**src/rtl/tt_ternary_pkg.sv**
```systemverilog
// Shared widths, ternary weight encodings, FSM state type and the ternary
// term helper used by the matrix-vector stage and its column accumulators.
package tt_ternary_pkg;

  localparam int MAX_IN_LEN  = 16;
  localparam int MAX_OUT_LEN = 8;
  localparam int ACT_W       = 8;
  localparam int IN_IDX_W    = $clog2(MAX_IN_LEN);
  localparam int OUT_IDX_W   = $clog2(MAX_OUT_LEN);
  // One sign bit of headroom beyond the worst-case sum of MAX_IN_LEN activations.
  localparam int ACC_W       = ACT_W + IN_IDX_W + 1;

  localparam logic [1:0] TERN_POS  = 2'b01;
  localparam logic [1:0] TERN_NEG  = 2'b11;
  localparam logic [1:0] TERN_ZERO = 2'b00;

  typedef enum logic [1:0] {
    IDLE  = 2'd0,
    ACCUM = 2'd1,
    DRAIN = 2'd2
  } state_t;

  // Signed contribution of one weight/activation pair, already at accumulator width.
  // 2'b10 is unused by the loader and decodes as zero, same as 2'b00.
  function automatic logic signed [ACC_W-1:0] tern_term(input logic [1:0] w,
                                                        input logic signed [ACT_W-1:0] x);
    logic signed [ACC_W-1:0] x_ext;
    logic signed [ACC_W-1:0] term;
    x_ext = {{(ACC_W-ACT_W){x[ACT_W-1]}}, x};
    case (w)
      TERN_POS: term = x_ext;
      TERN_NEG: term = -x_ext;
      default:  term = {ACC_W{1'b0}};
    endcase
    return term;
  endfunction

endpackage

```
**src/rtl/tt_um_matvec_if.sv**
```systemverilog
// Activation input and result output handshakes of the matrix-vector stage.
// slave: the stage itself; master: whatever feeds activations and takes results.
interface tt_um_matvec_if;
  import tt_ternary_pkg::*;

  logic signed [ACT_W-1:0] in_data;
  logic                    in_valid;
  logic                    in_ready;
  logic signed [ACC_W-1:0] out_data;
  logic                    out_valid;
  logic                    out_ready;
  logic                    out_last;

  modport slave (
    input  in_data, in_valid, out_ready,
    output in_ready, out_data, out_valid, out_last
  );

  modport master (
    output in_data, in_valid, out_ready,
    input  in_ready, out_data, out_valid, out_last
  );

endinterface

```
**src/rtl/tt_ternary_acc.sv**
```systemverilog
// One column accumulator: adds, subtracts or skips the current activation
// according to its ternary weight. Clear has priority over a concurrent beat.
module tt_ternary_acc
  import tt_ternary_pkg::*;
(
  input  logic                    clk,
  input  logic                    rst_n,
  input  logic                    clr,
  input  logic                    en,
  input  logic [1:0]              w,
  input  logic signed [ACT_W-1:0] x,
  output logic signed [ACC_W-1:0] acc
);

  logic signed [ACC_W-1:0] acc_r;

  // Running column sum, cleared between vectors and on abort
  always_ff @(posedge clk or negedge rst_n) begin
    if (!rst_n) begin
      acc_r <= {ACC_W{1'b0}};
    end else if (clr) begin
      acc_r <= {ACC_W{1'b0}};
    end else if (en) begin
      acc_r <= acc_r + tern_term(w, x);
    end else begin
      acc_r <= acc_r;
    end
  end

  assign acc = acc_r;

endmodule

```
**src/rtl/tt_um_matvec.sv**
```systemverilog
// Ternary matrix-vector stage. Reads the loader's weight array, accumulates
// y[j] = sum_i w[i][j]*x[i] over one vector of activations, then streams the
// selected results out one per handshake. All handshake outputs are registers.
module tt_um_matvec
  import tt_ternary_pkg::*;
(
  input  logic                                          clk,
  input  logic                                          rst_n,
  input  logic                                          ena,
  input  logic                                          w_done,
  input  logic [MAX_IN_LEN-1:0][MAX_OUT_LEN-1:0][1:0]  weights,
  input  logic [IN_IDX_W-1:0]                           in_len_m1,
  input  logic [OUT_IDX_W-1:0]                          out_len_m1,
  tt_um_matvec_if.slave                                 bus
);

  localparam logic [IN_IDX_W-1:0]  IN_ZERO  = {IN_IDX_W{1'b0}};
  localparam logic [IN_IDX_W-1:0]  IN_ONE   = {{(IN_IDX_W-1){1'b0}}, 1'b1};
  localparam logic [OUT_IDX_W-1:0] OUT_ZERO = {OUT_IDX_W{1'b0}};
  localparam logic [OUT_IDX_W-1:0] OUT_ONE  = {{(OUT_IDX_W-1){1'b0}}, 1'b1};
  localparam logic signed [ACC_W-1:0] ACC_ZERO = {ACC_W{1'b0}};

  state_t                  state_r;
  logic                    w_ok_r;
  logic [IN_IDX_W-1:0]     in_idx_r;
  logic [IN_IDX_W-1:0]     len_in_r;
  logic [OUT_IDX_W-1:0]    out_idx_r;
  logic [OUT_IDX_W-1:0]    len_out_r;
  logic                    in_ready_r;
  logic                    out_valid_r;
  logic                    out_last_r;
  logic signed [ACC_W-1:0] out_data_r;

  logic signed [ACC_W-1:0] acc_s [MAX_OUT_LEN];
  logic                    beat_s;
  logic                    out_fire_s;
  logic                    out_end_s;
  logic                    abort_s;
  logic                    clr_s;
  logic                    acc_en_s;
  logic                    in_end_s;
  logic [IN_IDX_W-1:0]     len_in_s;
  logic [OUT_IDX_W-1:0]    len_out_s;
  logic [OUT_IDX_W-1:0]    next_out_idx_s;
  logic signed [ACC_W-1:0] first_sum_s;

  // Lengths are taken straight from the ports on the first beat (when they
  // are also being latched) so a single-beat vector ends correctly.
  assign len_in_s   = (in_idx_r == IN_ZERO) ? in_len_m1  : len_in_r;
  assign len_out_s  = (in_idx_r == IN_ZERO) ? out_len_m1 : len_out_r;

  assign beat_s     = (state_r == ACCUM) && in_ready_r && bus.in_valid;
  assign in_end_s   = beat_s && (in_idx_r == len_in_s);
  assign out_fire_s = (state_r == DRAIN) && out_valid_r && bus.out_ready;
  assign out_end_s  = out_fire_s && (out_idx_r == len_out_r);
  assign abort_s    = !ena || (w_done && (state_r != IDLE));
  assign clr_s      = abort_s || out_end_s;
  assign acc_en_s   = beat_s && !abort_s;

  assign next_out_idx_s = out_idx_r + OUT_ONE;

  // Column 0 including the final beat, so the first result can be registered
  // on the same edge that accepts the last activation.
  assign first_sum_s = acc_s[0] + tern_term(weights[in_idx_r][0], bus.in_data);

  for (genvar j = 0; j < MAX_OUT_LEN; j++) begin : g_col
    tt_ternary_acc u_acc (
      .clk   (clk),
      .rst_n (rst_n),
      .clr   (clr_s),
      .en    (acc_en_s),
      .w     (weights[in_idx_r][j]),
      .x     (bus.in_data),
      .acc   (acc_s[j])
    );
  end

  // Control FSM: state, weight-ready flag, indices, length latches and handshake outputs
  always_ff @(posedge clk or negedge rst_n) begin
    if (!rst_n) begin
      state_r     <= IDLE;
      w_ok_r      <= 1'b0;
      in_idx_r    <= IN_ZERO;
      len_in_r    <= IN_ZERO;
      out_idx_r   <= OUT_ZERO;
      len_out_r   <= OUT_ZERO;
      in_ready_r  <= 1'b0;
      out_valid_r <= 1'b0;
      out_last_r  <= 1'b0;
      out_data_r  <= ACC_ZERO;
    end else if (!ena) begin
      state_r     <= IDLE;
      w_ok_r      <= 1'b0;
      in_idx_r    <= IN_ZERO;
      len_in_r    <= IN_ZERO;
      out_idx_r   <= OUT_ZERO;
      len_out_r   <= OUT_ZERO;
      in_ready_r  <= 1'b0;
      out_valid_r <= 1'b0;
      out_last_r  <= 1'b0;
      out_data_r  <= ACC_ZERO;
    end else begin
      w_ok_r <= w_ok_r | w_done;
      case (state_r)
        IDLE: begin
          out_valid_r <= 1'b0;
          out_last_r  <= 1'b0;
          if (w_ok_r) begin
            state_r    <= ACCUM;
            in_ready_r <= 1'b1;
          end else begin
            state_r    <= IDLE;
            in_ready_r <= 1'b0;
          end
        end
        ACCUM: begin
          if (w_done) begin
            // Weights are being reloaded: drop the partial vector.
            state_r    <= ACCUM;
            in_idx_r   <= IN_ZERO;
            in_ready_r <= 1'b1;
          end else if (beat_s) begin
            if (in_idx_r == IN_ZERO) begin
              len_in_r  <= in_len_m1;
              len_out_r <= out_len_m1;
            end
            in_idx_r <= in_idx_r + IN_ONE;
            if (in_end_s) begin
              state_r     <= DRAIN;
              in_ready_r  <= 1'b0;
              out_idx_r   <= OUT_ZERO;
              out_valid_r <= 1'b1;
              out_data_r  <= first_sum_s;
              out_last_r  <= (len_out_s == OUT_ZERO);
            end
          end
        end
        DRAIN: begin
          if (w_done) begin
            state_r     <= ACCUM;
            in_idx_r    <= IN_ZERO;
            out_idx_r   <= OUT_ZERO;
            in_ready_r  <= 1'b1;
            out_valid_r <= 1'b0;
            out_last_r  <= 1'b0;
          end else if (out_end_s) begin
            state_r     <= ACCUM;
            in_idx_r    <= IN_ZERO;
            out_idx_r   <= OUT_ZERO;
            in_ready_r  <= 1'b1;
            out_valid_r <= 1'b0;
            out_last_r  <= 1'b0;
          end else if (out_fire_s) begin
            out_idx_r  <= next_out_idx_s;
            out_data_r <= acc_s[next_out_idx_s];
            out_last_r <= (next_out_idx_s == len_out_r);
          end
        end
        default: begin
          state_r     <= IDLE;
          in_idx_r    <= IN_ZERO;
          out_idx_r   <= OUT_ZERO;
          in_ready_r  <= 1'b0;
          out_valid_r <= 1'b0;
          out_last_r  <= 1'b0;
        end
      endcase
    end
  end

  assign bus.in_ready  = in_ready_r;
  assign bus.out_valid = out_valid_r;
  assign bus.out_data  = out_data_r;
  assign bus.out_last  = out_last_r;

endmodule

```
**src/flat_wrapper.sv**
```systemverilog
// flat-port wrapper written by rule: the top's interface ports become plain ports
module tt_um_matvec_flat import tt_ternary_pkg::*;
  (clk, rst_n, ena, w_done, weights, in_len_m1, out_len_m1, bus_in_data, bus_in_valid, bus_out_ready, bus_in_ready, bus_out_data, bus_out_valid, bus_out_last);
  tt_um_matvec_if bus_i ();
  input  logic clk;
  input  logic rst_n;
  input  logic ena;
  input  logic w_done;
  input  logic [MAX_IN_LEN-1:0][MAX_OUT_LEN-1:0][1:0] weights;
  input  logic [IN_IDX_W-1:0] in_len_m1;
  input  logic [OUT_IDX_W-1:0] out_len_m1;
  input wire logic [$bits(bus_i.in_data)-1:0] bus_in_data;
  input wire logic [$bits(bus_i.in_valid)-1:0] bus_in_valid;
  input wire logic [$bits(bus_i.out_ready)-1:0] bus_out_ready;
  output wire logic [$bits(bus_i.in_ready)-1:0] bus_in_ready;
  output wire logic [$bits(bus_i.out_data)-1:0] bus_out_data;
  output wire logic [$bits(bus_i.out_valid)-1:0] bus_out_valid;
  output wire logic [$bits(bus_i.out_last)-1:0] bus_out_last;
  assign bus_i.in_data = bus_in_data;
  assign bus_i.in_valid = bus_in_valid;
  assign bus_i.out_ready = bus_out_ready;
  assign bus_in_ready = bus_i.in_ready;
  assign bus_out_data = bus_i.out_data;
  assign bus_out_valid = bus_i.out_valid;
  assign bus_out_last = bus_i.out_last;
  tt_um_matvec u_core (.clk(clk), .rst_n(rst_n), .ena(ena), .w_done(w_done), .weights(weights), .in_len_m1(in_len_m1), .out_len_m1(out_len_m1), .bus(bus_i));
endmodule
```
**config.mk**
```make
export PLATFORM = ihp-sg13g2
export DESIGN_NAME = tt_um_matvec_flat
export DESIGN_NICKNAME = d
export VERILOG_FILES = /design/src/rtl/tt_ternary_pkg.sv /design/src/rtl/tt_um_matvec_if.sv /design/src/rtl/tt_ternary_acc.sv /design/src/rtl/tt_um_matvec.sv /design/src/flat_wrapper.sv
export SDC_FILE = /design/constraint.sdc
export NUM_CORES = 1
export LEC_CHECK = 0
export BUFFER_PORTS_ARGS = -buffer_cell sg13g2_buf_1
export CAP_MARGIN = 20
export CORE_MARGIN = 22
export CORE_UTILIZATION = 44
export CTS_CLUSTER_DIAMETER = 200
export DETAILED_ROUTE_END_ITERATION = 16
export GPL_TIMING_DRIVEN = 1
export SETUP_SLACK_MARGIN = 0.5
export SLEW_MARGIN = 10
export SYNTH_ARGS = -nofsm -noshare
export SYNTH_HDL_FRONTEND = slang
export SYNTH_HIERARCHICAL = 1
export SYNTH_SLANG_ARGS = --single-unit
```
**constraint.sdc**
```tcl
create_clock -name clk -period 8.3 [get_ports clk]
set_input_delay 1.245 -clock clk [delete_from_list [all_inputs] [get_ports clk]]
set_output_delay 1.245 -clock clk [all_outputs]
set_load 0.1 [all_outputs]
```
**ihp-sg13g2_excerpts/config.mk**
```make
# From ihp-sg13g2/config.mk (excerpt)
# A value set with ?= is a default, which the design's own settings replace.
export DONT_USE_CELLS += \
sg13g2_lgcp_1 \
sg13g2_sighold \
sg13g2_slgcp_1 \
sg13g2_dfrbp_2
export IO_PLACER_V ?= Metal2
export IO_PLACER_H ?= Metal3
export CORE_MARGIN ?= 17.5
export PLACE_DENSITY ?= 0.65
export MIN_ROUTING_LAYER    ?= Metal2
export MAX_ROUTING_LAYER    ?= Metal5
```
**ihp-sg13g2_excerpts/tech.lef**
```lef
# From ihp-sg13g2/lef/sg13g2_tech.lef (excerpt)
LAYER Metal2
  TYPE ROUTING ;
  DIRECTION VERTICAL ;
  PITCH 0.48 ;
  WIDTH 0.20 ;
END Metal2
LAYER Metal3
  TYPE ROUTING ;
  DIRECTION HORIZONTAL ;
  PITCH 0.42 ;
  WIDTH 0.20 ;
END Metal3
LAYER Metal4
  TYPE ROUTING ;
  DIRECTION VERTICAL ;
  PITCH 0.48 ;
  WIDTH 0.20 ;
END Metal4
LAYER Metal5
  TYPE ROUTING ;
  DIRECTION HORIZONTAL ;
  PITCH 0.42 ;
  WIDTH 0.20 ;
END Metal5
# From ihp-sg13g2/lef/sg13g2_stdcell.lef (excerpt)
SITE CoreSite
  CLASS CORE ;
  SIZE 0.48 BY 3.78 ;
END CoreSite
```
**ihp-sg13g2_excerpts/setRC.tcl**
```tcl
# From ihp-sg13g2/setRC.tcl (excerpt)
# kohm/um and pF/um, for estimates until the routed wires are extracted.
set_layer_rc -layer Metal2 -resistance 2.53519E-03 -capacitance 1.69121E-04
set_layer_rc -layer Metal3 -resistance 1.54329E-03 -capacitance 1.82832E-04
set_layer_rc -layer Metal4 -resistance 6.31424E-04 -capacitance 1.66454E-04
set_layer_rc -layer Metal5 -resistance 6.84051E-04 -capacitance 8.57431E-05
set_wire_rc -signal -resistance 2.07259E-03 -capacitance 1.73072E-04
set_wire_rc -clock -resistance 2.48603E-03 -capacitance 1.44812E-04
```
**ihp-sg13g2_excerpts/cells.lib**
```liberty
/* Parts of the Liberty data used for synthesis and timing (excerpt, values as in the source).
   Cells: for some kinds of gate, the type with the most total area after synthesis (run 1). Some
   cells of the worst setup path after synthesis (run 1) are included. Some of that path's arcs have
   their delay table, in full. Further tables are examples, with their first few index points only.
   Other cells, attributes and tables are omitted. */
/* ihp-sg13g2/lib/sg13g2_stdcell_typ_1p20V_25C.lib */
library (sg13g2_stdcell_typ_1p20V_25C) {
  delay_model : table_lookup;
  capacitive_load_unit (1,pf);
  leakage_power_unit : "1pW";
  time_unit : "1ns";
  voltage_unit : "1V";
  nom_temperature : 25;
  nom_voltage : 1.2;
  operating_conditions (sg13g2_stdcell_typ_1p20V_25C) {
    process : 1;
    temperature : 25;
    voltage : 1.2;
  }
  power_lut_template (POWER_7x7ds1) {
    variable_1 : input_transition_time;
    variable_2 : total_output_net_capacitance;
  }
  lu_table_template (TIMING_DELAY_7x7ds1) {
    variable_1 : input_net_transition;
    variable_2 : total_output_net_capacitance;
  }
  power_lut_template (passive_POWER_7x1ds1) {
    variable_1 : input_transition_time;
  }
  cell (sg13g2_and2_1) {
    area : 9.072;
    pin (X) {
      direction : "output";
      function : "(A*B)";
      timing () {
        related_pin : "B";
        timing_sense : positive_unate;
        timing_type : combinational;
        cell_fall (TIMING_DELAY_7x7ds1) {
          index_1 ("0.0186, 0.0966, 0.174, 0.3294, 0.6408, 1.263, 2.5074");
          index_2 ("0.001, 0.0234, 0.039, 0.0648, 0.108, 0.18, 0.3");
          values ( \
            "0.0614448, 0.117965, 0.153018, 0.210706, 0.306659, 0.466508, 0.732921", \
            "0.0973659, 0.155017, 0.190214, 0.247848, 0.344, 0.503835, 0.770086", \
            "0.120862, 0.179861, 0.215178, 0.272913, 0.36892, 0.528953, 0.795142", \
            "0.154212, 0.216689, 0.252002, 0.309939, 0.406068, 0.566132, 0.832455", \
            "0.199945, 0.269128, 0.304506, 0.362277, 0.458214, 0.618285, 0.88465", \
            "0.256306, 0.336777, 0.373573, 0.431159, 0.526749, 0.68673, 0.952606", \
            "0.325908, 0.424188, 0.463893, 0.524454, 0.62005, 0.77953, 1.04597" \
          );
        }
      }
    }
    pin (A) {
      direction : "input";
      capacitance : 0.00254256;
    }
    pin (B) {
      direction : "input";
      capacitance : 0.00253612;
    }
  }
  cell (sg13g2_dfrbpq_1) {
    area : 48.9888;
    cell_leakage_power : 510.516;
    pin (Q) {
      direction : "output";
      function : "IQ";
    }
    pin (CLK) {
      direction : "input";
      capacitance : 0.00276968;
      internal_power () {
        rise_power (passive_POWER_7x1ds1) {
          index_1 ("0.0186, 0.0966");
          values ( \
            "0.0110468, 0.0106605" \
          );
        }
      }
    }
    pin (D) {
      direction : "input";
      capacitance : 0.00141962;
    }
    pin (RESET_B) {
      direction : "input";
      capacitance : 0.00508666;
    }
    ff (IQ,IQN) {
      clear : "RESET_B'";
      clocked_on : "CLK";
      next_state : "D";
    }
  }
  cell (sg13g2_mux4_1) {
    area : 38.1024;
    cell_leakage_power : 464.975;
    pin (X) {
      direction : "output";
      function : "(A0*(!S0*!S1))+(A1*(S0*!S1))+(A2*(!S0*S1))+(A3*(S0*S1))";
      internal_power () {
        related_pin : "S1";
        rise_power (POWER_7x7ds1) {
          index_1 ("0.0186, 0.0966");
          index_2 ("0.001, 0.0234, 0.039");
          values ( \
            "0.00743647, 0.00773567, 0.00778137", \
            "0.00772987, 0.00809227, 0.00811607" \
          );
        }
      }
    }
    pin (A0) {
      direction : "input";
      capacitance : 0.0027824;
    }
    pin (A1) {
      direction : "input";
      capacitance : 0.00275974;
    }
    pin (A2) {
      direction : "input";
      capacitance : 0.00278105;
    }
    pin (A3) {
      direction : "input";
      capacitance : 0.00284281;
    }
    pin (S0) {
      direction : "input";
      capacitance : 0.00824878;
    }
    pin (S1) {
      direction : "input";
      capacitance : 0.00501805;
    }
  }
  cell (sg13g2_nor2_1) {
    area : 7.2576;
    cell_leakage_power : 82.9235;
    pin (Y) {
      direction : "output";
      function : "!(A+B)";
    }
    pin (A) {
      direction : "input";
      capacitance : 0.00304068;
    }
    pin (B) {
      direction : "input";
      capacitance : 0.00291906;
    }
  }
  cell (sg13g2_o21ai_1) {
    area : 9.072;
    pin (Y) {
      direction : "output";
      function : "!((A1+A2)*B1)";
      timing () {
        related_pin : "A2";
        timing_sense : negative_unate;
        timing_type : combinational;
        cell_rise (TIMING_DELAY_7x7ds1) {
          index_1 ("0.0186, 0.0966, 0.174, 0.3294, 0.6408, 1.263, 2.5074");
          index_2 ("0.001, 0.0234, 0.039, 0.0648, 0.108, 0.18, 0.3");
          values ( \
            "0.0584838, 0.216364, 0.323736, 0.501108, 0.797254, 1.29094, 2.11355", \
            "0.0878974, 0.251992, 0.359716, 0.537206, 0.834034, 1.32767, 2.1505", \
            "0.108542, 0.286795, 0.394957, 0.572486, 0.869307, 1.3633, 2.186", \
            "0.138326, 0.351492, 0.466028, 0.646014, 0.942668, 1.43697, 2.25916", \
            "0.182284, 0.454787, 0.590403, 0.787454, 1.09313, 1.58775, 2.4096", \
            "0.246029, 0.602823, 0.773941, 1.01491, 1.36082, 1.8818, 2.7062", \
            "0.341258, 0.812032, 1.03885, 1.34698, 1.78162, 2.39048, 3.28783" \
          );
        }
      }
    }
    pin (A1) {
      direction : "input";
      capacitance : 0.00337155;
    }
    pin (A2) {
      direction : "input";
      capacitance : 0.0033406;
    }
    pin (B1) {
      direction : "input";
      capacitance : 0.00320963;
    }
  }
  cell (sg13g2_xnor2_1) {
    area : 14.5152;
    cell_leakage_power : 194.767;
    pin (Y) {
      direction : "output";
      function : "!(A^B)";
    }
    pin (A) {
      direction : "input";
      capacitance : 0.00562179;
    }
    pin (B) {
      direction : "input";
      capacitance : 0.00508831;
    }
  }
}
```
# After elaboration in Yosys (flattened, before gate mapping)
# Cells that the tools add are included.
[classes]
addsub = 12
n_lt_le_gt_ge = 2
n_eq_ne = 36
mux = 109
bitwise_logic = 2
n_reduce_logical = 24
[ops]
columns = ["operator", "count"]
rows = [
  ["13-bit 2-to-1 mux", 41],
  ["13-bit case mux with 2 select lines", 9],
  ["13-bit adder", 9],
  ["16-bit binary-select mux with 4-bit select", 1],
  ["4-bit 2-to-1 mux", 10],
  ["13-bit binary-select mux with 3-bit select", 1],
  ["3-bit 2-to-1 mux", 12],
  ["1-bit 2-to-1 mux", 22],
  ["2-bit by 1-bit == test with 1-bit output, second input constant", 9],
  ["2-bit == test, second input constant", 9],
  ["16-bit 2-to-1 mux", 1],
  ["8-bit negation with 13-bit output", 1],
  ["2-bit 2-to-1 mux", 6],
  ["4-bit by 3-bit inequality test with 1-bit output, second input constant", 3],
  ["4-bit case mux with 3 select lines", 1],
  ["3-bit by 2-bit inequality test with 1-bit output, second input constant", 3],
  ["3-bit inequality test, second input constant", 3],
  ["3-bit case mux with 3 select lines", 1],
  ["3-bit AND reduction", 3],
  ["1-bit logical AND", 8],
  ["4-bit AND reduction", 2],
  ["7-bit AND reduction", 1],
  ["3-bit == test", 2],
  ["2-bit case mux with 3 select lines", 1],
  ["20 further kinds", 26],
]
[word_totals]
reg_bits = 137
out_inout_bits = 16

# Longest topological paths before layout
# Gate-level depths: netlist (run 1).
[depth]
word_depth = 10
mapped_depth = 17
mapped_depth_nobuf = 15

# By module
# The synthesis (run 1) kept the hierarchy.
[by_module_without_submodules]
columns = ["mod", "n_inst", "cells_each", "area_each_um2", "seq_area_each_um2"]
rows = [
  ["tt_ternary_acc", 8, 197, 2501.8, 636.9],
  ["tt_um_matvec", 1, 572, 9775.4, 1567.6],
]

# Worst setup path after synthesis (run 1)
# Ideal clock, no wire load.
[synth_path]
path_kind = "input to register"
startpoint = "input port weights[97] in the netlist's numbering"
endpoint = "register u_core.g_col[0].u_acc.acc_r[8]"
t_arrival_ns = 3.232
required_ns = 8.178
path_slack_ns = 4.946
path_stages = 16
cell_sequence = "mux4_1 -> nor2b_2 -> nor4_1 -> nor2_2 -> inv_1 -> buf_1 -> nand3b_1 -> o21ai_1 -> or4_1 -> and2_1 -> a221oi_1 -> o21ai_1 -> a22oi_1 -> nand3b_1 -> o21ai_1 -> mux2_1"
[synth_between]
elab_chain_len = 9
[synth_lines]
columns = ["item", "line_no", "rtl"]
rows = [
  ["start, declared", "flat_wrapper.sv:9", "input logic [MAX_IN_LEN-1:0][MAX_OUT_LEN-1:0][1:0] weights;"],
  ["16-bit binary-select mux with 4-bit select *", "tt_um_matvec.sv:72", ".w (weights[in_idx_r][j]),"],
  ["16-bit 2-to-1 mux *", "n/a", ""],
  ["2-bit == test or 2-bit by 1-bit == test with 1-bit output (tied branches)", "tt_ternary_pkg.sv:30", "case (w)"],
  ["13-bit case mux with 2 select lines *", "tt_ternary_pkg.sv:30", ""],
  ["13-bit 2-to-1 mux *", "tt_ternary_acc.sv:23", "end else if (en) begin"],
  ["13-bit 2-to-1 mux *", "tt_ternary_acc.sv:21", "end else if (clr) begin"],
  ["13-bit adder *", "tt_ternary_acc.sv:24", "acc_r <= acc_r + tern_term(w, x);"],
  ["13-bit 2-to-1 mux *", "tt_ternary_acc.sv:23", ""],
  ["13-bit 2-to-1 mux *", "tt_ternary_acc.sv:21", ""],
  ["end signal, assigned", "tt_ternary_acc.sv:22", "acc_r <= {ACC_W{1'b0}};"],
  ["end signal, assigned", "tt_ternary_acc.sv:24", ""],
  ["end signal, assigned", "tt_ternary_acc.sv:26", "acc_r <= acc_r;"],
  ["end, declared", "tt_ternary_acc.sv:15", "logic signed [ACC_W-1:0] acc_r;"],
]
# Mark *: on every way between the ends. The rest lies on a longest branch, timed or not. The select of a mux whose other input is x is not followed.
# A chain may end at the register's enable or synchronous reset.

# Worst setup path in the final report (run 1)
[layout_path]
startpoint = "register u_core.in_idx_r[1]"
endpoint = "register u_core.g_col[1].u_acc.acc_r[9]"
[layout_between]
elab_chain_len = 9
[layout_lines]
columns = ["item", "line_no", "rtl"]
rows = [
  ["start, declared", "tt_um_matvec.sv:25", "logic [IN_IDX_W-1:0] in_idx_r;"],
  ["start signal, assigned", "tt_um_matvec.sv:127", "in_idx_r <= in_idx_r + IN_ONE;"],
  ["16-bit binary-select mux with 4-bit select *", "tt_um_matvec.sv:72", ""],
  ["16-bit 2-to-1 mux (not written as such) *", "tt_um_matvec.sv:72", ""],
  ["2-bit == test or 2-bit by 1-bit == test with 1-bit output (tied branches)", "tt_ternary_pkg.sv:30", ""],
  ["13-bit case mux with 2 select lines *", "tt_ternary_pkg.sv:30", ""],
  ["13-bit 2-to-1 mux *", "tt_ternary_acc.sv:23", ""],
  ["13-bit 2-to-1 mux *", "tt_ternary_acc.sv:21", ""],
  ["13-bit adder *", "tt_ternary_acc.sv:24", ""],
  ["13-bit 2-to-1 mux *", "tt_ternary_acc.sv:23", ""],
  ["13-bit 2-to-1 mux *", "tt_ternary_acc.sv:21", ""],
  ["end signal, assigned", "tt_ternary_acc.sv:22", ""],
  ["end signal, assigned", "tt_ternary_acc.sv:24", ""],
  ["end signal, assigned", "tt_ternary_acc.sv:26", ""],
  ["end, declared", "tt_ternary_acc.sv:15", ""],
]
# Marks and branches as above.

# Cells and area after synthesis (run 1), for the excerpt's cell types
[synth_cell_usage]
columns = ["lib_cell", "count", "area_um2"]
rows = [
  ["dfrbpq_1", 136, 6662.5],
  ["mux4_1", 102, 3886.4],
  ["nor2_1", 236, 1712.8],
  ["xnor2_1", 112, 1625.7],
  ["o21ai_1", 157, 1424.3],
  ["and2_1", 68, 616.9],
  ["other types (33)", 1337, 13861.1],
  ["total", 2148, 29789.8],
]

# Cell delays on the worst setup path before layout (run 1)
# Ideal clock, no wire load.
[synth_launch]
path_kind = "input to register"
port_arrival_ns = 1.2450
[synth_arcs]
columns = ["lib_cell", "pins", "edges", "in_slew_ns", "fanout", "output_load_pF", "arc_delay_ns"]
rows = [
  ["mux4_1", "A2->X", "rise->rise", 0.0000, 1, 0.0058, 0.1518],
  ["nor2b_2", "A->Y", "rise->fall", 0.0461, 6, 0.0170, 0.0498],
  ["nor4_1", "B->Y", "fall->rise", 0.0439, 2, 0.0093, 0.2179],
  ["nor2_2", "B->Y", "rise->fall", 0.2160, 6, 0.0175, 0.1042],
  ["inv_1", "A->Y", "fall->rise", 0.0731, 8, 0.0252, 0.1199],
  ["buf_1", "A->X", "rise->rise", 0.1144, 10, 0.0322, 0.1789],
  ["nand3b_1", "A_N->Y", "rise->rise", 0.1397, 1, 0.0033, 0.1069],
  ["o21ai_1", "B1->Y", "rise->fall", 0.0470, 1, 0.0023, 0.0439],
  ["or4_1", "D->X", "fall->fall", 0.0375, 3, 0.0084, 0.1756],
  ["and2_1", "B->X", "fall->fall", 0.0593, 1, 0.0028, 0.0847],
  ["a221oi_1", "C1->Y", "fall->rise", 0.0216, 3, 0.0099, 0.1287],
  ["o21ai_1", "A1->Y", "rise->fall", 0.1937, 2, 0.0059, 0.1188],
  ["a22oi_1", "B2->Y", "fall->rise", 0.0736, 2, 0.0062, 0.1004],
  ["nand3b_1", "C->Y", "rise->fall", 0.0920, 2, 0.0063, 0.1173],
  ["o21ai_1", "A2->Y", "fall->rise", 0.0907, 1, 0.0051, 0.1156],
  ["mux2_1", "S->X", "rise->fall", 0.0957, 1, 0.0014, 0.1729],
]
[synth_path_end]
t_arrival_ns = 3.2320
required_ns = 8.1778
path_slack_ns = 4.9457

==> results of run 1 <==
## layout make-up
cell class                      instances  area share (%)
Clock inverter                          8           0.129
Clock buffer                           49            4.47
Timing Repair Buffer                  518            11.2
Multi-Input combinational cell       1769            62.6
Inverter                              114            1.85
Sequential cell                       136            19.8
## cells in the final DEF (no fill, tap or decap), types with 9 or more instances in the layout
cell type,instances
nor3_1,48
a21oi_1,115
nor2b_1,51
nor4_1,39
buf_16,16
nand2b_1,55
buf_8,33
a21o_1,39
and2_1,68
xor2_1,77
a22oi_1,71
or2_1,41
and4_1,18
mux2_1,63
nand2_1,210
nand4_1,39
dfrbpq_1,136
mux4_1,102
nor2_1,236
inv_1,121
or3_1,14
nand3_1,88
xnor2_1,112
nor4_2,9
buf_1,518
or4_1,28
nand3b_1,32
a221oi_1,33
o21ai_1,157
## kinds of logic (layout without fill, tap and decap cells)
logic type	count (synthesis)	count (layout)	synth area share, %
buffers and inverters	243	689	7.03
muxes	165	165	16.9
xor gates and xnor gates	189	189	9.21
and+or+nand+nor	992	992	30.0
DFF	136	136	22.4
AOI/OAI and AO/OA	423	423	14.5
## per-stage QoR
stage	total power [W]	util, %
2_1_floorplan	0.00114	-
3_3_place_gp	0.00123	48.1
3_5_place_dp	0.00124	48.1
4_1_cts	0.00208	50.4
5_1_grt	0.00216	50.4
6_report	0.00208	50.4
## power by group
group	internal, W	total [W]	switching (W)
sequential	0.000896	0.000902	0.00000615
combinational	0.000139	0.000336	0.000197
clock	0.000575	0.000846	0.000270
## sequential cells by signal, indices dropped and copies added, names as in the netlist, 2 cells and up
signal                  flops
u_core/in_idx_r             4
u_core/state_r              2
u_core/g_col.u_acc/acc    104
u_core/len_out_r            3
u_core/len_in_r             4
u_core/out_idx_r            3
u_core/bus.out_data        13
## layer usage
layer / vias up / routed length, um / track usage, %
Metal5: - / 32 / 0
Metal4: 7 / 4810 / 0.567
Metal3: 762 / 32800 / 16.1
Metal2: 8275 / 42400 / 29.1
Metal1: 8781 / - / -
## worst max-delay path by stage
stage	cells after the start	from	endpoint	slack [ns]
4_1_cts	19	u_core/in_idx_r[1]	u_core/g_col[1].u_acc/acc[9]	3.94
3_3_place_gp	18	u_core/in_idx_r[0]	u_core/g_col[3].u_acc/acc[9]	4.11
3_5_place_dp	19	u_core/in_idx_r[1]	u_core/g_col[1].u_acc/acc[9]	3.99
2_1_floorplan	16	weights[97]	u_core/g_col[0].u_acc/acc[8]	4.95
6_report	19	u_core/in_idx_r[1]	u_core/g_col[1].u_acc/acc[9]	3.98
5_1_grt	19	u_core/in_idx_r[1]	u_core/g_col[1].u_acc/acc[9]	3.62
## worst register-to-register path, delay by kind of cell (launching register included)
family                 cells  stage delay (ns)
DFF                        1             0.22
AOI/OAI and AO/OA          5             0.88
buffers and inverters      7             1.87
and+or+nand+nor            4             0.45
muxes                      3             0.77
==> flow_metrics.py, run 1 <==
metrics = {
    "worst_setup_path": {
        "worstSetupStartpointType": "flip-flop",
        "r2r_end": "u_core/g_col[1].u_acc/acc[9]",
        "slowest_delay_ns": 0.32,
        "critPathCaptureType": "flip-flop",
        "reg2reg_from": "u_core/in_idx_r[1]",
        "cp_common_cell": "buf_1",
        "worstPathMaxFanout": 8,
        "crit_arrival_ns": 4.57,
        "cp_top_family": "buffers and inverters",
        "crit_chain": "buf_1, buf_1, buf_1, buf_1, buf_1, buf_1, mux4_1, mux4_1, buf_1, nor2_1, nand2_1, a21oi_1, nor4_1, a221oi_1, o21ai_1, a22oi_1, nand3b_1, o21ai_1, mux2_1",
        "worstPathRequired_ns": 8.55,
        "critical_path_buf_inv_count": 7,
        "crit_slowest_cell": "a221oi_1",
        "path_class": "reg2reg",
        "reg2reg_slack_ns": 3.98,
        "reg2regPathDepth": 19,
    },
    "timing": {
        "tns_ns": 0,
        "hold_viol_final": 0,
        "holdWs_ns": 0.279,
        "setup_viol": 0,
        "fin_ws_ns": 3.98,
        "period_needed_ns": 4.32,
        "slew_violations": 0,
        "fmax_ghz": 0.232,
        "maxSlewHeadroom_pct": 68.0,
        "drv_fanout": 1,
        "skew_ns": 0.0154,
        "finalCritPeriodShare_pct": 52.0,
        "max_slew.worst_pin.slew_ns": 0.803,
        "grt_setup_unrepaired": "false",
    },
    "floorplanning": {
        "core_area_mm2": 0.0667,
        "rows": 68,
        "dieArea_mm2": 0.0925,
        "die_y_um": 304,
        "n_tap_cell": 0,
        "ios": 293,
        "floorplan.initialDensity_pct": 44.6,
        "die_w_um": 304,
    },
    "power_and_ir_drop": {
        "ir_drop_v": 0.00325,
        "power.leakage_nw": 2220,
        "cellPowerDensity_mw_per_mm2": 62.0,
    },
    "finish": {
        "finish.instance_area_mm2": 0.0336,
        "finalNetCount": 2865,
        "area_growth_pct": 12.9,
        "drive_gt1_share_pct": 3.16,
        "insertedDiodeCount": 0,
        "fin_cells": 2594,
        "fill_cells": 3938,
        "seq_area_mm2": 0.00666,
        "multiInputGateArea_mm2": 0.0210,
    },
    "logic_synthesis": {
        "ys_warn_count": 12,
        "synthCells": 2148,
        "synth_nets": 2425,
        "yosys-top-cells-area": "dfrbpq_1 22%, mux4_1 13%, nor2_1 5.7%",
        "synth_area_mm2": 0.0298,
        "synth.avg_cell_area_um2": 13.9,
        "yosysUniqueCellTypes": 39,
        "synth_top_area_share_pct": 22.4,
        "yosys.area.top_type": "dfrbpq_1",
        "ys_seq_area_share_pct": 22.4,
        "ys.flop_type": "dfrbpq_1",
        "ys_ff_latch": 136,
        "ys_top_cells_by_count": "236 x nor2_1, 210 x nand2_1, 157 x o21ai_1",
        "synth.most_common_cell": "nor2_1",
    },
    "clocking": {
        "clk_pin_slew_ns": 0.03,
        "hold_buffers": 0,
        "clockBufferDepth": 3,
        "htree_levels": 5,
        "cts_buffers": 49,
        "cts_tree": "done",
        "cts-root-buf": "buf_8",
        "post_cts_resize_count": 0,
        "cts_setup_buffers": 0,
        "cts_num_sinks": 136,
        "insertion_delay_ns": 0.38,
    },
    "route": {
        "via_per_inst": 6.87,
        "num_vias": 17825,
        "wl_per_cell_um": 30.9,
        "first_pass_iters": 5,
        "drc_errors": 0,
        "antenna_left": 0,
        "drt_iter0_drc": 1314,
        "wl_mm": 80.1,
    },
    "global_route": {
        "grt_usage_pct": 11.1,
        "grt_max_degree": 17,
        "grt_pass1_wl_mm": 121,
        "grt_pass1_vias": 16909,
        "antenna_found_initial": 0,
        "gr-total-overflow": 0,
    },
    "place": {
        "dp_hpwl_mm": 66.5,
        "place.gp.congestion": 0.574,
        "place_ws_ns": 3.99,
        "port_buffers": 292,
        "place_inst": 2537,
        "post_dp_cell_area_mm2": 0.0321,
    },
    "hold_path": {
        "hp-start": "u_core/bus.out_data[1]",
        "hold_end": "u_core/bus.out_data[1]",
        "hold_depth": 2,
        "hold_class": "reg2reg",
    },
    "run_status": {
        "failed_checks": "fanout limit",
        "status": "finished, violations left",
    },
    "flow_run": {
        "drv.max_cap_violation_count": 0,
    },
}
No activity file was read; power rests on OpenSTA's default activity.
==> run 2, diff against run 1 <==
- ABC_AREA: not set -> 1
- clock period: 8.3 -> 4.4 ns (I/O delays scaled with it)
==> flow_metrics.py, run 2 <==
metrics = {
    "run_status": {
        "status": "finished, violations left",
        "failed_checks": "fanout limit",
    },
    "finish": {
        "final_util_pct": 51.4,
        "drive_gt1_share_pct": 8.90,
        "multiInputGateArea_mm2": 0.0161,
        "insertedDiodeCount": 0,
        "fill_cells": 3536,
        "area_growth_pct": 15.6,
        "final_common_cell": "buf_1",
        "finish.instance_area_mm2": 0.0294,
        "seq_area_mm2": 0.00666,
        "finalNetCount": 2946,
        "largest_register_ffs": 104,
        "final_cell_mix": "467 x buf_1, 432 x nand2_1, 248 x nand3_1",
    },
    "worst_setup_path": {
        "worstSetupStartpointType": "flip-flop",
        "critPathCaptureType": "flip-flop",
        "crit_arrival_ns": 3.78,
        "startpoint": "u_core/in_idx_r[1]",
        "reg2reg_from": "u_core/in_idx_r[1]",
        "worstPathRequired_ns": 4.66,
        "slowest_delay_ns": 0.32,
        "path_class": "reg2reg",
        "cp_common_cell": "nand2_1",
        "crit_slowest_cell": "dfrbpq_1",
        "worstPathMaxFanout": 8,
    },
    "place": {
        "place.gp.congestion": 0.599,
        "place_ws_ns": 0.957,
        "port_buffers": 292,
        "dp_hpwl_mm": 62.4,
        "post_dp_cell_area_mm2": 0.0278,
    },
    "logic_synthesis": {
        "ys_ff_latch": 136,
        "synth_area_mm2": 0.0254,
        "synthCells": 2231,
        "ys_top_cells_by_count": "432 x nand2_1, 248 x nand3_1, 227 x inv_1",
        "yosysUniqueCellTypes": 32,
        "ys.flop_type": "dfrbpq_1",
        "synth_nets": 2508,
        "synth.most_common_cell": "nand2_1",
        "yosys-top-cells-area": "dfrbpq_1 26%, nand2_1 12%, nand3_1 8.9%",
        "ys_seq_area_share_pct": 26.2,
        "synth.avg_cell_area_um2": 11.4,
        "synth_top_area_share_pct": 26.2,
        "yosys.area.top_type": "dfrbpq_1",
        "ys_warn_count": 12,
    },
    "timing": {
        "maxSlewHeadroom_pct": 79.6,
        "skew_ns": 0.0233,
        "fin_ws_ns": 0.876,
        "slew_violations": 0,
        "hold_viol_final": 0,
        "setup_viol": 0,
        "drv_fanout": 1,
        "max_slew.worst_pin.slew_ns": 0.512,
        "period_needed_ns": 3.52,
        "grt_setup_unrepaired": "false",
        "fmax_ghz": 0.284,
        "tns_ns": 0,
        "finalCritPeriodShare_pct": 80.1,
    },
    "clocking": {
        "clockBufferDepth": 3,
        "clk_pin_slew_ns": 0.03,
        "cts_buffers": 49,
        "post_cts_resize_count": 0,
        "cts-root-buf": "buf_8",
        "insertion_delay_ns": 0.38,
        "cts_num_sinks": 136,
        "hold_buffers": 0,
        "cts_tree": "done",
        "htree_levels": 5,
        "cts_setup_buffers": 0,
    },
    "power_and_ir_drop": {
        "p_comb_share_pct": 39.9,
        "seqPwrFrac_pct": 37.8,
        "ir_drop_v": 0.00442,
        "cellPowerDensity_mw_per_mm2": 241,
        "internal_power_w": 0.00446,
        "pwr-share-clk_pct": 22.3,
        "p_switching_w": 0.00261,
        "power.leakage_nw": 1860,
        "p_total_w": 0.00707,
        "swShare_pct": 36.9,
    },
    "global_route": {
        "grt_usage_pct": 11.8,
        "gr-total-overflow": 0,
        "grt_pass1_wl_mm": 112,
        "grt_max_degree": 17,
        "antenna_found_initial": 0,
        "grt_pass1_vias": 16206,
    },
    "floorplanning": {
        "n_tap_cell": 0,
        "die_y_um": 284,
        "core_area_mm2": 0.0572,
        "rows": 63,
        "ios": 293,
        "dieArea_mm2": 0.0808,
        "die_w_um": 284,
        "floorplan.initialDensity_pct": 44.4,
    },
    "hold_path": {
        "hp-start": "u_core/bus.out_last",
        "hold_class": "reg2reg",
    },
    "route": {
        "drc_errors": 0,
        "first_pass_iters": 5,
        "wl_per_cell_um": 27.6,
        "wl_mm": 73.9,
        "num_vias": 16831,
        "antenna_left": 0,
        "via_per_inst": 6.29,
        "drt_iter0_drc": 1187,
    },
    "flow_run": {
        "drv.max_cap_violation_count": 0,
    },
}
[run 2: critical path, delay by kind of cell, from the launching register on]
| kind | cells | cell delay (ns) |
|---|---|---|
| AND/OR/NAND/NOR | 24 | 2.02 |
| buffers and inverters | 4 | 0.71 |
| flip-flops | 1 | 0.32 |
| AO/OA/AOI/OAI | 3 | 0.38 |
[run 2: area by class of cell]
class	count	share of cell area, %
clock buffer	49	5.12
timing repair buffer	467	11.5
inverter	262	5.55
multi-input combinational	1753	55.0
clock inverter	8	0.148
sequential	136	22.7
[run 2: power groups by stage]
stage	Combinational [W]	Sequential (W)	Clock (W)
floorplan	0.00205	0.00271	0
global placement	0.00268	0.00268	0
detailed placement	0.00276	0.00268	0
CTS	0.00278	0.00267	0.00158
global route	0.00311	0.00272	0.00165
finish	0.00282	0.00267	0.00158
[run 2: worst paths after layout]
check | to | slack, ns | cells past startpoint
max | u_core/g_col[3].u_acc/acc[12] | 0.88 | 31
min | u_core/bus.out_last | 0.29 | 2
max reg2reg | u_core/g_col[3].u_acc/acc[12] | 0.88 | 31
min reg2reg | u_core/bus.out_last | 0.29 | 2
max in group asynchronous | u_core/g_col[7].u_acc/acc[2] | 2.71 | 5
min in group asynchronous | u_core/g_col[6].u_acc/acc[3] | 0.79 | 1
[run 2: through the flow]
stage / hold WS [ns] / cells
2_1_floorplan: 0.268 / 2231
4_1_cts: 0.293 / 2675
5_1_grt: 0.305 / 2675
3_5_place_dp: 0.284 / 2618
6_report: 0.287 / 2675
3_3_place_gp: 0.279 / 2618
[run 2: cell families (layout without fill, tap and decap cells)]
group / count (synthesis) / count (layout) / share of synthesized area, %
buffers and inverters: 342 / 786 / 10.2
AND/OR/NAND/NOR: 1210 / 1210 / 41.2
XOR/XNOR: 70 / 70 / 4.00
AO/OA/AOI/OAI: 473 / 473 / 18.3
flip-flops: 136 / 136 / 26.2
[run 2: routing by layer]
| layer | track usage, % | share of wire (%) | vias up | wire length, um |
|---|---|---|---|---|
| Metal5 | 0.0339 | 0.082 | - | 61 |
| Metal4 | 0.504 | 5.7 | 6 | 4180 |
| Metal3 | 18.1 | 43 | 644 | 31500 |
| Metal2 | 30.1 | 52 | 7748 | 38200 |
| Metal1 | - | - | 8433 | - |
